File: config.mk
export PLATFORM = ihp-sg13g2
export DESIGN_NAME = regfile_wb_arbiter
export DESIGN_NICKNAME = d
export VERILOG_FILES = /design/src/rtl/regfile_wb_arbiter.sv
export SDC_FILE = /design/constraint.sdc
export NUM_CORES = 1
export LEC_CHECK = 0
export BUFFER_PORTS_ARGS = -buffer_cell sg13g2_buf_1
export CORE_MARGIN = 24
export CORE_UTILIZATION = 43
export DETAILED_ROUTE_END_ITERATION = 6
export PLACE_DENSITY = 0.75
export SLEW_MARGIN = 20
export SYNTH_ARGS = -nofsm -noshare
export SYNTH_HDL_FRONTEND = slang
export SYNTH_SLANG_ARGS = --single-unit
File: constraint.sdc
create_clock -name clk -period 6.8 [get_ports clk]
set_input_delay 2.04 -clock clk [delete_from_list [all_inputs] [get_ports clk]]
set_output_delay 2.04 -clock clk [all_outputs]
set_load 0.005 [all_outputs]
File: src/rtl/regfile_wb_arbiter.sv
// rtl/regfile_wb_arbiter.sv - round-robin arbiter sharing the register-file write port between ALU and load write-back
module regfile_wb_arbiter #(
    parameter int DATA_W   = 64,
    parameter int ADDR_W   = 5,
    parameter int NUM_REGS = 18,
    parameter int CNT_W    = 16
) (
    input  logic              clk,
    input  logic              reset,
    input  logic              a_valid,
    input  logic [ADDR_W-1:0] a_rd,
    input  logic [DATA_W-1:0] a_data,
    output logic              a_ready,
    input  logic              b_valid,
    input  logic [ADDR_W-1:0] b_rd,
    input  logic [DATA_W-1:0] b_data,
    output logic              b_ready,
    output logic              regWrite,
    output logic [ADDR_W-1:0] rd,
    output logic [DATA_W-1:0] writeData,
    output logic              drop_err,
    output logic [CNT_W-1:0]  conflict_cnt
);

    typedef enum logic {
        GRANT_A = 1'b0,
        GRANT_B = 1'b1
    } grant_e;

    // One extra bit so NUM_REGS == 2**ADDR_W still compares correctly.
    localparam logic [ADDR_W:0] LP_NUM_REGS = (ADDR_W + 1)'(NUM_REGS);

    grant_e              r_last_grant;
    grant_e              w_last_grant_nxt;

    logic                r_reg_write;
    logic [ADDR_W-1:0]   r_rd;
    logic [DATA_W-1:0]   r_write_data;
    logic                r_drop_err;
    logic [CNT_W-1:0]    r_conflict_cnt;

    logic                w_a_zero;
    logic                w_a_in_range;
    logic                w_a_wr;
    logic                w_a_bad;
    logic                w_a_drop;
    logic                w_b_zero;
    logic                w_b_in_range;
    logic                w_b_wr;
    logic                w_b_bad;
    logic                w_b_drop;
    logic                w_both_wr;
    logic                w_grant_a;
    logic                w_grant_b;
    logic                w_grant_any;
    logic [ADDR_W-1:0]   w_wr_rd;
    logic [DATA_W-1:0]   w_wr_data;

    assign w_a_zero     = (a_rd == '0);
    assign w_a_in_range = ({1'b0, a_rd} < LP_NUM_REGS);
    assign w_a_wr       = a_valid && !w_a_zero && w_a_in_range;
    assign w_a_bad      = a_valid && !w_a_in_range;
    assign w_a_drop     = a_valid && (w_a_zero || !w_a_in_range);

    assign w_b_zero     = (b_rd == '0);
    assign w_b_in_range = ({1'b0, b_rd} < LP_NUM_REGS);
    assign w_b_wr       = b_valid && !w_b_zero && w_b_in_range;
    assign w_b_bad      = b_valid && !w_b_in_range;
    assign w_b_drop     = b_valid && (w_b_zero || !w_b_in_range);

    // Under contention the source that did not win last time goes first.
    assign w_both_wr    = w_a_wr && w_b_wr;
    assign w_grant_a    = w_a_wr && (!w_b_wr || (r_last_grant == GRANT_B));
    assign w_grant_b    = w_b_wr && (!w_a_wr || (r_last_grant == GRANT_A));
    assign w_grant_any  = w_grant_a || w_grant_b;

    assign w_wr_rd      = w_grant_a ? a_rd   : b_rd;
    assign w_wr_data    = w_grant_a ? a_data : b_data;

    assign a_ready      = !reset && (w_a_drop || w_grant_a);
    assign b_ready      = !reset && (w_b_drop || w_grant_b);

    always_ff @(posedge clk or posedge reset) begin
        if (reset) begin
            r_last_grant <= GRANT_B;
        end else begin
            r_last_grant <= w_last_grant_nxt;
        end
    end

    always_comb begin
        w_last_grant_nxt = r_last_grant;
        if (w_grant_a) begin
            w_last_grant_nxt = GRANT_A;
        end else if (w_grant_b) begin
            w_last_grant_nxt = GRANT_B;
        end
    end

    // rd/writeData keep their last value when no write is issued.
    always_ff @(posedge clk or posedge reset) begin
        if (reset) begin
            r_reg_write  <= 1'b0;
            r_rd         <= '0;
            r_write_data <= '0;
            r_drop_err   <= 1'b0;
        end else begin
            r_reg_write <= w_grant_any;
            r_drop_err  <= w_a_bad || w_b_bad;
            if (w_grant_any) begin
                r_rd         <= w_wr_rd;
                r_write_data <= w_wr_data;
            end
        end
    end

    always_ff @(posedge clk or posedge reset) begin
        if (reset) begin
            r_conflict_cnt <= '0;
        end else if (w_both_wr && (r_conflict_cnt != '1)) begin
            r_conflict_cnt <= r_conflict_cnt + 1'b1;
        end
    end

    assign regWrite     = r_reg_write;
    assign rd           = r_rd;
    assign writeData    = r_write_data;
    assign drop_err     = r_drop_err;
    assign conflict_cnt = r_conflict_cnt;

endmodule

==> results of run 1 <==
cell usage after synthesis (3+ instances only):
| cell type | number |
|---|---|
| o21ai_1 | 3 |
| a21o_1 | 3 |
| nor4_1 | 3 |
| a21oi_1 | 7 |
| or2_1 | 3 |
| nand2b_1 | 3 |
| buf_1 | 5 |
| xor2_1 | 5 |
| dfrbpq_1 | 88 |
| buf_2 | 10 |
| nand3_1 | 74 |
| buf_8 | 6 |
| inv_1 | 5 |
| and2_1 | 5 |
| nand4_1 | 3 |
| nor3_1 | 5 |
| mux2_1 | 3 |
| xnor2_1 | 6 |
| nand2_1 | 75 |
| a22oi_1 | 69 |
| nor2_1 | 5 |
| buf_4 | 11 |
registers in the layout, summed over array words and instances, names as in the netlist:
| signal | count |
|---|---|
| r_last_grant | 1 |
| regWrite | 1 |
| drop_err | 1 |
| conflict_cnt | 16 |
| rd | 5 |
| writeData | 64 |
kinds of logic after synthesis:
group,count (synthesis),share of synthesized area [%]
simple gates,186,21.3
xor+xnor,11,2.12
buf+inv,38,6.15
flops,88,57.3
mux,5,1.25
compound gates,83,11.9
metrics by stage:
step	hold slack, ns	cells
after floorplan	0.274	411
after global placement	0.278	663
after detailed placement	0.287	663
after CTS	0.296	688
after global routing	0.310	688
final	0.298	688
power breakdown:
group / switching, mW / internal, mW / total, mW
sequential: 0.0340 / 0.807 / 0.841
combinational: 0.108 / 0.0828 / 0.190
clock: 0.126 / 0.181 / 0.307
cell type report:
| class | count | area, um^2 |
|---|---|---|
| fillers | 969 | 7370 |
| flip-flops and latches | 88 | 4310 |
| multi-input cells | 285 | 2750 |
| repair buffers | 284 | 2060 |
| clock buffers | 17 | 392 |
| clock inverters | 8 | 43.5 |
| inverters | 6 | 34.5 |
path summary, 6_finish.rpt:
kind,startpoint,end,depth (start not counted),slack [ns]
setup reg to reg,r_last_grant,writeData[42],10,5.00
setup / recovery,b_rd[2],b_ready,6,1.94
hold reg to reg,conflict_cnt[9],conflict_cnt[9],1,0.30
min in group asynchronous,reset,conflict_cnt[1],2,1.99
max in group asynchronous,reset,writeData[59],6,3.88
hold / removal,conflict_cnt[9],conflict_cnt[9],1,0.30
metal layers:
metal | GRT usage (%) | up-vias | part of all wire [%]
Metal5 | 0 | - | 0.048
Metal4 | 0 | 2 | 3.2
Metal3 | 13.5 | 91 | 45
Metal2 | 20.7 | 1863 | 52
Metal1 | - | 2103 | -
==> key figures, run 1 <==
Setup path
  • Critical path startpoint category: primary input
  • CP Capture Type: primary output
  • CP delay by family, top: simple AND/OR/NAND/NOR gates
  • CP bufs+invs: 2
  • CP most frequent cell: buf_1
  • Critical path, cell by cell: buf_1, nor3_2, mux2_2, and4_1, nor3_1, buf_1
  • CP max stage cell: mux2_2
  • Arrival @ worst endpoint: 2.82 ns
  • Crit Path Category: in -> out
  • Maximum fanout along the worst path: 5
  • Worst stage delay on the critical path: 0.24 ns
  • Req. time, crit path: 4.76 ns

Hold path
  • Hold crit path type: reg -> reg

STA
  • Minimum clock period after layout: 4.86 ns
  • Setup Total Neg Slack: 0 ns
  • Max transition margin: 80.2%
  • Pins Over Slew Limit: 0
  • Highest clock rate: 0.206 GHz
  • Crit share post-route: 71.5%
  • Unrepaired setup endpoints after global routing: no
  • Worst-Margin Slew: 0.495 ns
  • Max-fanout violation count: 1
  • Final Hold Fails: 0
  • Clk_skew: 0.00317 ns
  • Final setup vio count: 0
  • Post-route setup slack: 1.94 ns

Final layout
  • Ant. Diodes: 0
  • Fin nets: 824
  • Fraction of layout cells with a size suffix above 1: 3.63%
  • Final Core Density: 56.5%
  • Commonest non-fill, non-tap cell in the layout: buf_1
  • Area Growth Syn to Fin: 27.5%
  • Final instance area: 0.00959 mm^2
  • Most frequent cells in the layout: 284 x buf_1, 88 x dfrbpq_1, 75 x nand2_1, 74 x nand3_1, 69 x a22oi_1

Clock tree
  • CTS buffer count: 17
  • Post-CTS Hold Buffers: 0
  • H-tree level count: 4
  • CTS resizes: 0
  • Postcts setup bufs: 0
  • Worst-skew pair later-pin latency: 0.33 ns
  • Root buf cell: buf_4
  • CTS sink count: 88
  • Longest Clk Path Bufs: 2
  • CTS tree: built
  • Clock transition at the registers of the reported paths: 0.03 ns

Run status
  • Failing checks: max-fanout violations
  • Outcome: finished with violations

Global route
  • Tot GR Track Use: 8.35%
  • Vias in the first global route: 4,283
  • Total gr overflow: 0
  • Pin count of the biggest net entering global routing: 17
  • First-pass GRT wire length: 30.8 mm
  • Antenna violations before repair: 0

Routing
  • DR WL/cell: 30.0 um
  • Remaining DRCs: 0
  • DRT antenna net count: 0
  • Final WL: 20.7 mm
  • Starting DRC count in detailed routing: 255
  • WL Metal3: 9.28 mm
  • Metal4 Routed Length: 670 um
  • Drt pass-1 iters: 4
  • DRT Metal2 WL: 10.7 mm
  • Vias: 4,059
  • Via density: 5.90

Logic synthesis
  • Area contributors post-synth: dfrbpq_1 57%, a22oi_1 10%, nand3_1 8.9%
  • Post-synth top area cell: dfrbpq_1
  • Top FF cell, synth: dfrbpq_1
  • Post-Syn Nets: 553
  • Synth unique cells: 31
  • Synth top area share: 57.3%
  • Register area share after synthesis: 57.3%
  • Synth Register Bits: 88
  • Yosys warns: 1
  • Netlist Area Pre-Place: 0.00752 mm^2
  • Synthesized area per cell: 18.3 um^2
  • Post-Synthesis Cells: 411

Floorplan
  • Io pins: 231
  • Die width: 180 um
  • Tap cells: 0
  • Core Footprint: 0.0170 mm^2
  • DIE AREA: 0.0325 mm^2
  • Die H: 180 um
  • Row cnt: 34
  • Starting Density: 44.4%

Pwr
  • Total power: 1.34 mW
  • Power Dens Cells: 140 mW/mm^2
  • Max IR drop VDD: 1.53 mV
  • Leakage: 504 nW

Placed design
  • Place WS: 1.93 ns
  • Dpl cell area: 0.00916 mm^2
  • Post-DP HPWL: 17.8 mm
  • GP Congestion: 0.606
  • IO Port Bufs: 230

Run
  • Max cap viols: 0
No activity file was read; power rests on OpenSTA's default activity.
==> run 2, diff against run 1 <==
PLACE_DENSITY = 0.79   (was 0.75)
clock period = 3.9 ns   (was 6.8 ns; I/O delays follow)
==> run 2 against run 1 <==
Net effect: the run still ends with max-fanout violations unresolved; power grew 75%; utilization is 0.11 points higher; first-iteration DRC count decreased by 32%; hold slack got worse by 0.0077 ns; die area did not move.
==> key figures, run 2 (same netlist as run 1, synthesis figures left out) <==
Clock tree
  • CTS tree: built
  • Root buf cell: buf_4
  • Worst-skew pair later-pin latency: 0.33 ns (about the same)
  • Post-CTS Hold Buffers: 0 (unchanged)
  • Postcts setup bufs: 0 (unchanged)
  • CTS resizes: 0 (unchanged)
  • CTS buffer count: 17 (unchanged)
  • Clock transition at the registers of the reported paths: 0.04 ns (about the same)
  • CTS sink count: 88 (unchanged)
  • H-tree level count: 4 (unchanged)
  • Longest Clk Path Bufs: 2 (unchanged)

Pwr
  • Leakage: 507 nW (+0.57%)
  • Power Dens Cells: 244 mW/mm^2 (+75%)
  • Max IR drop VDD: 2.41 mV (+57%)

Floorplan
  • DIE AREA: 0.0325 mm^2 (unchanged)
  • Starting Density: 44.4% (unchanged)
  • Tap cells: 0 (unchanged)
  • Row cnt: 34 (unchanged)
  • Die H: 180 um (unchanged)
  • Io pins: 231 (unchanged)
  • Die width: 180 um (unchanged)
  • Core Footprint: 0.0170 mm^2 (unchanged)

Routing
  • Drt pass-1 iters: 4 (unchanged)
  • DR WL/cell: 31.0 um (+3.3%)
  • DRT antenna net count: 0 (unchanged)
  • Metal4 Routed Length: 546 um (-19%)
  • DRT Metal2 WL: 11.3 mm (+5.7%)
  • Starting DRC count in detailed routing: 174 (-32%)
  • Final WL: 21.4 mm (+3.4%)
  • Remaining DRCs: 0 (unchanged)
  • Vias: 4,152 (+2.3%)
  • WL Metal3: 9.51 mm (+2.4%)
  • Via density: 6.03 (+2.1%)

Placed design
  • IO Port Bufs: 230 (unchanged)
  • GP Congestion: 0.609 (+0.61%)
  • Post-DP HPWL: 18.2 mm (+2.1%)

STA
  • Final Hold Fails: 0 (unchanged)
  • Worst-Margin Slew: 0.478 ns (-0.0175 ns)
  • Max-fanout violation count: 1 (unchanged)
  • Minimum clock period after layout: 3.16 ns
  • Highest clock rate: 0.316 GHz
  • Final setup vio count: 0 (unchanged)
  • Max transition margin: 80.9% (+0.70 points)
  • Pins Over Slew Limit: 0 (unchanged)
  • Unrepaired setup endpoints after global routing: no
  • Crit share post-route: 81.0%
  • Setup Total Neg Slack: 0 ns (unchanged)
  • Clk_skew: 0.00496 ns (+0.00179 ns)
  • Hold_ws: 0.290 ns (-0.00766 ns)

Final layout
  • Max FFs per register: 64 (unchanged)
  • Fin nets: 825 (+0.12%)
  • Most frequent cells in the layout: 283 x buf_1, 88 x dfrbpq_1, 75 x nand2_1, 74 x nand3_1, 69 x a22oi_1
  • Fraction of layout cells with a size suffix above 1: 4.06% (+0.43 points)
  • Final Core Density: 56.7% (+0.11 points)
  • Area Growth Syn to Fin: 27.7%
  • Commonest non-fill, non-tap cell in the layout: buf_1
  • Ant. Diodes: 0 (unchanged)

Setup path
  • Critical path startpoint category: primary input
  • Crit Path Category: in -> out
  • CP Capture Type: primary output
  • Req. time, crit path: 2.73 ns (-2.03 ns)
  • Maximum fanout along the worst path: 5 (unchanged)
  • Arrival @ worst endpoint: 1.99 ns (-0.83 ns)

Global route
  • Tot GR Track Use: 8.72% (+0.36 points)
  • Total gr overflow: 0 (unchanged)
  • First-pass GRT wire length: 32.3 mm (+4.8%)
  • Vias in the first global route: 4,443 (+3.7%)
  • Antenna violations before repair: 0 (unchanged)
  • Pin count of the biggest net entering global routing: 17 (unchanged)

Run status
  • Failing checks: max-fanout violations
  • Outcome: finished with violations

Hold path
  • Hold crit path type: reg -> reg

Run
  • Max cap viols: 0 (unchanged)
[run 2: worst max-delay path, stage by stage]
cell    delay (ns)
buf_1         0.07
nor3_2        0.20
mux2_2        0.24
and4_1        0.10
nor3_1        0.09
buf_1         0.10
[run 2: stage by stage]
stage	setup WS [ns]	instances	cell area, um^2	total power [mW]
floorplan	0.671	411	7530	1.64
global placement	0.779	664	9180	1.80
detailed placement	0.730	664	9180	1.82
CTS	0.736	689	9610	2.37
global route	0.669	689	9610	2.45
finish	0.740	689	9610	2.35
[run 2: path summary, 6_finish.rpt]
check	from	to	slack (ns)	cells after the start
min	conflict_cnt[9]	conflict_cnt[9]	0.29	1
min reg2reg	conflict_cnt[9]	conflict_cnt[9]	0.29	1
min in group asynchronous	reset	conflict_cnt[0]	1.11	2
max	b_rd[1]	b_ready	0.74	6
max reg2reg	r_last_grant	writeData[36]	2.38	8
max in group asynchronous	reset	writeData[59]	1.86	6
[run 2: area by class of cell]
cell class	instances	area, um^2
fillers	947	7350
inverters	6	36.3
clock inverters	8	43.5
repair buffers	285	2080
flip-flops and latches	88	4310
clock buffers	17	392
multi-input cells	285	2750
[run 2: per-layer routing]
metal,GRT usage [%],share of wire (%),vias to the layer above
Metal5,0,0,-
Metal4,0.135,2.6,0
Metal3,13.9,44,133
Metal2,21.7,53,1915
Metal1,-,-,2104
[run 2: power by group]
group / switching [mW] / internal (mW)
combinational: 0.190 / 0.145
sequential: 0.0593 / 1.41
clock: 0.231 / 0.315
total: 0.480 / 1.87
==> run 3, diff against run 2 <==
ABC_AREA = 1   (was not set)
PLACE_DENSITY = 0.78   (was 0.79)
clock period = 2.9 ns   (was 3.9 ns; I/O delays follow)
==> run 3 against run 2 <==
Net effect: the flow still finishes with violations (max-fanout violations); wire length up 3.2%; critical endpoint is now a_ready; synthesized area increased by 5.2%; worst setup slack worse by 0.52 ns; sequential share of layout area decreased by 2.8 points; largest cell class unchanged; critical path depth up 3; first-iteration DRC count increased by 76%; combinational power up 31%; clock-buffer cell count unchanged; die area rose by 3.8%; critical path type unchanged.
==> key figures, run 3 <==
Logic synthesis
  • Register area share after synthesis: 54.5% (-2.9 points)
  • Post-synth top area cell: dfrbpq_1
  • Synthesized area per cell: 15.3 um^2 (-16%)
  • Leading cell types by count after synthesis: 154 x nand2_1, 154 x nand3_1, 88 x dfrbpq_1
  • Post-Synthesis Cells: 516 (+26%)
  • Area contributors post-synth: dfrbpq_1 54%, nand3_1 18%, nand2_1 14%
  • Synth top area share: 54.5% (-2.9 points)
  • Yosys warns: 1 (unchanged)
  • Synth Register Bits: 88 (unchanged)
  • Post-Syn Nets: 658 (+19%)
  • Netlist Area Pre-Place: 0.00792 mm^2 (+5.2%)
  • Top FF cell, synth: dfrbpq_1
  • Synth unique cells: 20 (-35%)

Floorplan
  • Die width: 184 um (+1.9%)
  • DIE AREA: 0.0337 mm^2 (+3.8%)
  • Core Footprint: 0.0179 mm^2 (+5.6%)
  • Die H: 184 um (+1.9%)
  • Row cnt: 35 (+2.9%)
  • Starting Density: 44.2% (-0.15 points)
  • Tap cells: 0 (unchanged)
  • Io pins: 231 (unchanged)

Run status
  • Failing checks: max-fanout violations
  • Outcome: finished with violations

Routing
  • DRT antenna net count: 0 (unchanged)
  • Via density: 5.56 (-7.8%)
  • Metal4 Routed Length: 299 um (-45%)
  • Remaining DRCs: 0 (unchanged)
  • Drt pass-1 iters: 4 (unchanged)
  • Final WL: 22.1 mm (+3.2%)
  • DRT Metal2 WL: 11.5 mm (+1.1%)
  • WL Metal3: 10.3 mm (+8.4%)
  • Vias: 4,458 (+7.4%)
  • DR WL/cell: 27.5 um (-11%)
  • Starting DRC count in detailed routing: 307 (+76%)

Global route
  • Pin count of the biggest net entering global routing: 17 (unchanged)
  • Vias in the first global route: 4,716 (+6.1%)
  • First-pass GRT wire length: 33.1 mm (+2.6%)
  • Tot GR Track Use: 8.69% (-0.024 points)
  • Antenna violations before repair: 0 (unchanged)
  • Total gr overflow: 0 (unchanged)

STA
  • Unrepaired setup endpoints after global routing: no
  • Clk_skew: 0.00437 ns (-0.000589 ns)
  • Crit share post-route: 92.4%
  • Max transition margin: 88.8% (+7.9 points)
  • Worst-Margin Slew: 0.281 ns (-0.197 ns)
  • Max-fanout violation count: 1 (unchanged)
  • Final Hold Fails: 0 (unchanged)
  • Highest clock rate: 0.373 GHz
  • Hold_ws: 0.311 ns (+0.0211 ns)
  • Minimum clock period after layout: 2.68 ns
  • Final setup vio count: 0 (unchanged)
  • Pins Over Slew Limit: 0 (unchanged)
  • Setup Total Neg Slack: 0 ns (unchanged)

Pwr
  • Leakage: 530 nW (+4.5%)
  • Power Dens Cells: 303 mW/mm^2 (+24%)
  • Max IR drop VDD: 4.78 mV (+98%)

Clock tree
  • Postcts setup bufs: 0 (unchanged)
  • H-tree level count: 4 (unchanged)
  • CTS sink count: 88 (unchanged)
  • CTS buffer count: 17 (unchanged)
  • Clock transition at the registers of the reported paths: 0.04 ns (about the same)
  • Worst-skew pair later-pin latency: 0.33 ns (about the same)
  • Root buf cell: buf_4
  • CTS tree: built
  • Post-CTS Hold Buffers: 0 (unchanged)
  • Longest Clk Path Bufs: 2 (unchanged)
  • CTS resizes: 0 (unchanged)

Final layout
  • Most frequent cells in the layout: 285 x buf_1, 154 x nand2_1, 154 x nand3_1, 88 x dfrbpq_1, 25 x inv_1
  • Commonest non-fill, non-tap cell in the layout: buf_1
  • Area Growth Syn to Fin: 29.5%
  • Fraction of layout cells with a size suffix above 1: 6.73% (+2.7 points)
  • Fill count: 1,003 (+5.9%)
  • Final instance area: 0.0102 mm^2 (+6.6%)
  • Ant. Diodes: 0 (unchanged)
  • Fin nets: 938 (+14%)
  • Max FFs per register: 64 (unchanged)

Setup path
  • Arrival @ worst endpoint: 1.81 ns (-0.18 ns)
  • Critical path startpoint: b_rd[2]
  • Maximum fanout along the worst path: 3 (-2)
  • Crit Path Category: in -> out
  • FF-to-FF path depth: 11 (+3)
  • CP Capture Type: primary output
  • Req. time, crit path: 2.03 ns (-0.70 ns)
  • Worst r2r src: conflict_cnt[0]
  • Critical path startpoint category: primary input

Hold path
  • WHS Path Cells: 2 (+1)
  • Hold wc startpoint: conflict_cnt[8]
  • Hold crit path type: reg -> reg

Run
  • Max cap viols: 0 (unchanged)

Placed design
  • GP Congestion: 0.602 (-1.2%)
  • IO Port Bufs: 230 (unchanged)
  • Dpl cell area: 0.00981 mm^2 (+6.9%)
  • Post-DP HPWL: 18.8 mm (+3.7%)
-- run 3: changes by cell type in the layout (fill, tap and decap cells not counted), sizes merged, moves of 4 or more --
cell	before	now
inv	14	25
nor2	5	10
nand2	75	176
nand2b	3	7
mux2	5	0
nand3	74	154
a21oi	7	3
nor4	4	0
and2	5	0
buf	302	312
a22oi	69	0
or2	5	0
-- run 3: critical path: stages --
cell and delay (ns):
buf_1 0.07, nor3_1 0.16, nand2b_1 0.10, o21ai_1 0.12
nand2b_1 0.13, nand2b_1 0.10, nor2_1 0.05, nor3_1 0.09
buf_1 0.13
-- run 3: cells by family (layout without fill, tap and decap cells) --
kind of cell              Yosys count  after routing  synth area share, %
AOI/OAI and AO/OA                  10             10                 1.19
buffers and inverters              51            337                 4.68
and+or+nand+nor                   360            360                 38.4
xor gates and xnor gates            7              7                 1.28
DFF                                88             88                 54.5
-- run 3: cell type report --
type / count / area, um^2 / share of cell area [%]
sequential: 88 / 4310 / 42.1
multi-input combinational: 377 / 3240 / 31.6
timing repair buffer: 295 / 2170 / 21.2
clock buffer: 17 / 392 / 3.82
inverter: 17 / 92.5 / 0.903
clock inverter: 8 / 43.5 / 0.425
-- run 3: final timing paths --
path | to | slack, ns
max | a_ready | 0.22
min | conflict_cnt[8] | 0.31
max reg2reg | conflict_cnt[3] | 0.63
min reg2reg | conflict_cnt[8] | 0.31
max in group asynchronous | writeData[24] | 1.44
min in group asynchronous | writeData[0] | 0.90
-- run 3: metrics by stage --
stage	instances	setup WS, ns	total power [mW]	utilization (%)
3_3_place_gp	777	0.262	2.36	54.8
4_1_cts	802	0.237	3.13	57.2
6_report	802	0.221	3.10	57.2
2_1_floorplan	516	0.301	2.14	-
3_5_place_dp	777	0.247	2.38	54.8
5_1_grt	802	0.119	3.23	57.2
-- run 3: where the power goes --
part / total, mW / switching, mW / internal [mW]
clock: 0.742 / 0.318 / 0.424
sequential: 1.92 / 0.0710 / 1.85
combinational: 0.438 / 0.246 / 0.192
total: 3.10 / 0.634 / 2.47
-- run 3: layer usage --
layer	vias up	GRT usage [%]	part of all wire [%]
Metal1	2338	-	-
Metal2	2041	21.0	52
Metal3	79	14.5	47
Metal4	0	0	1.4
Metal5	-	0	0
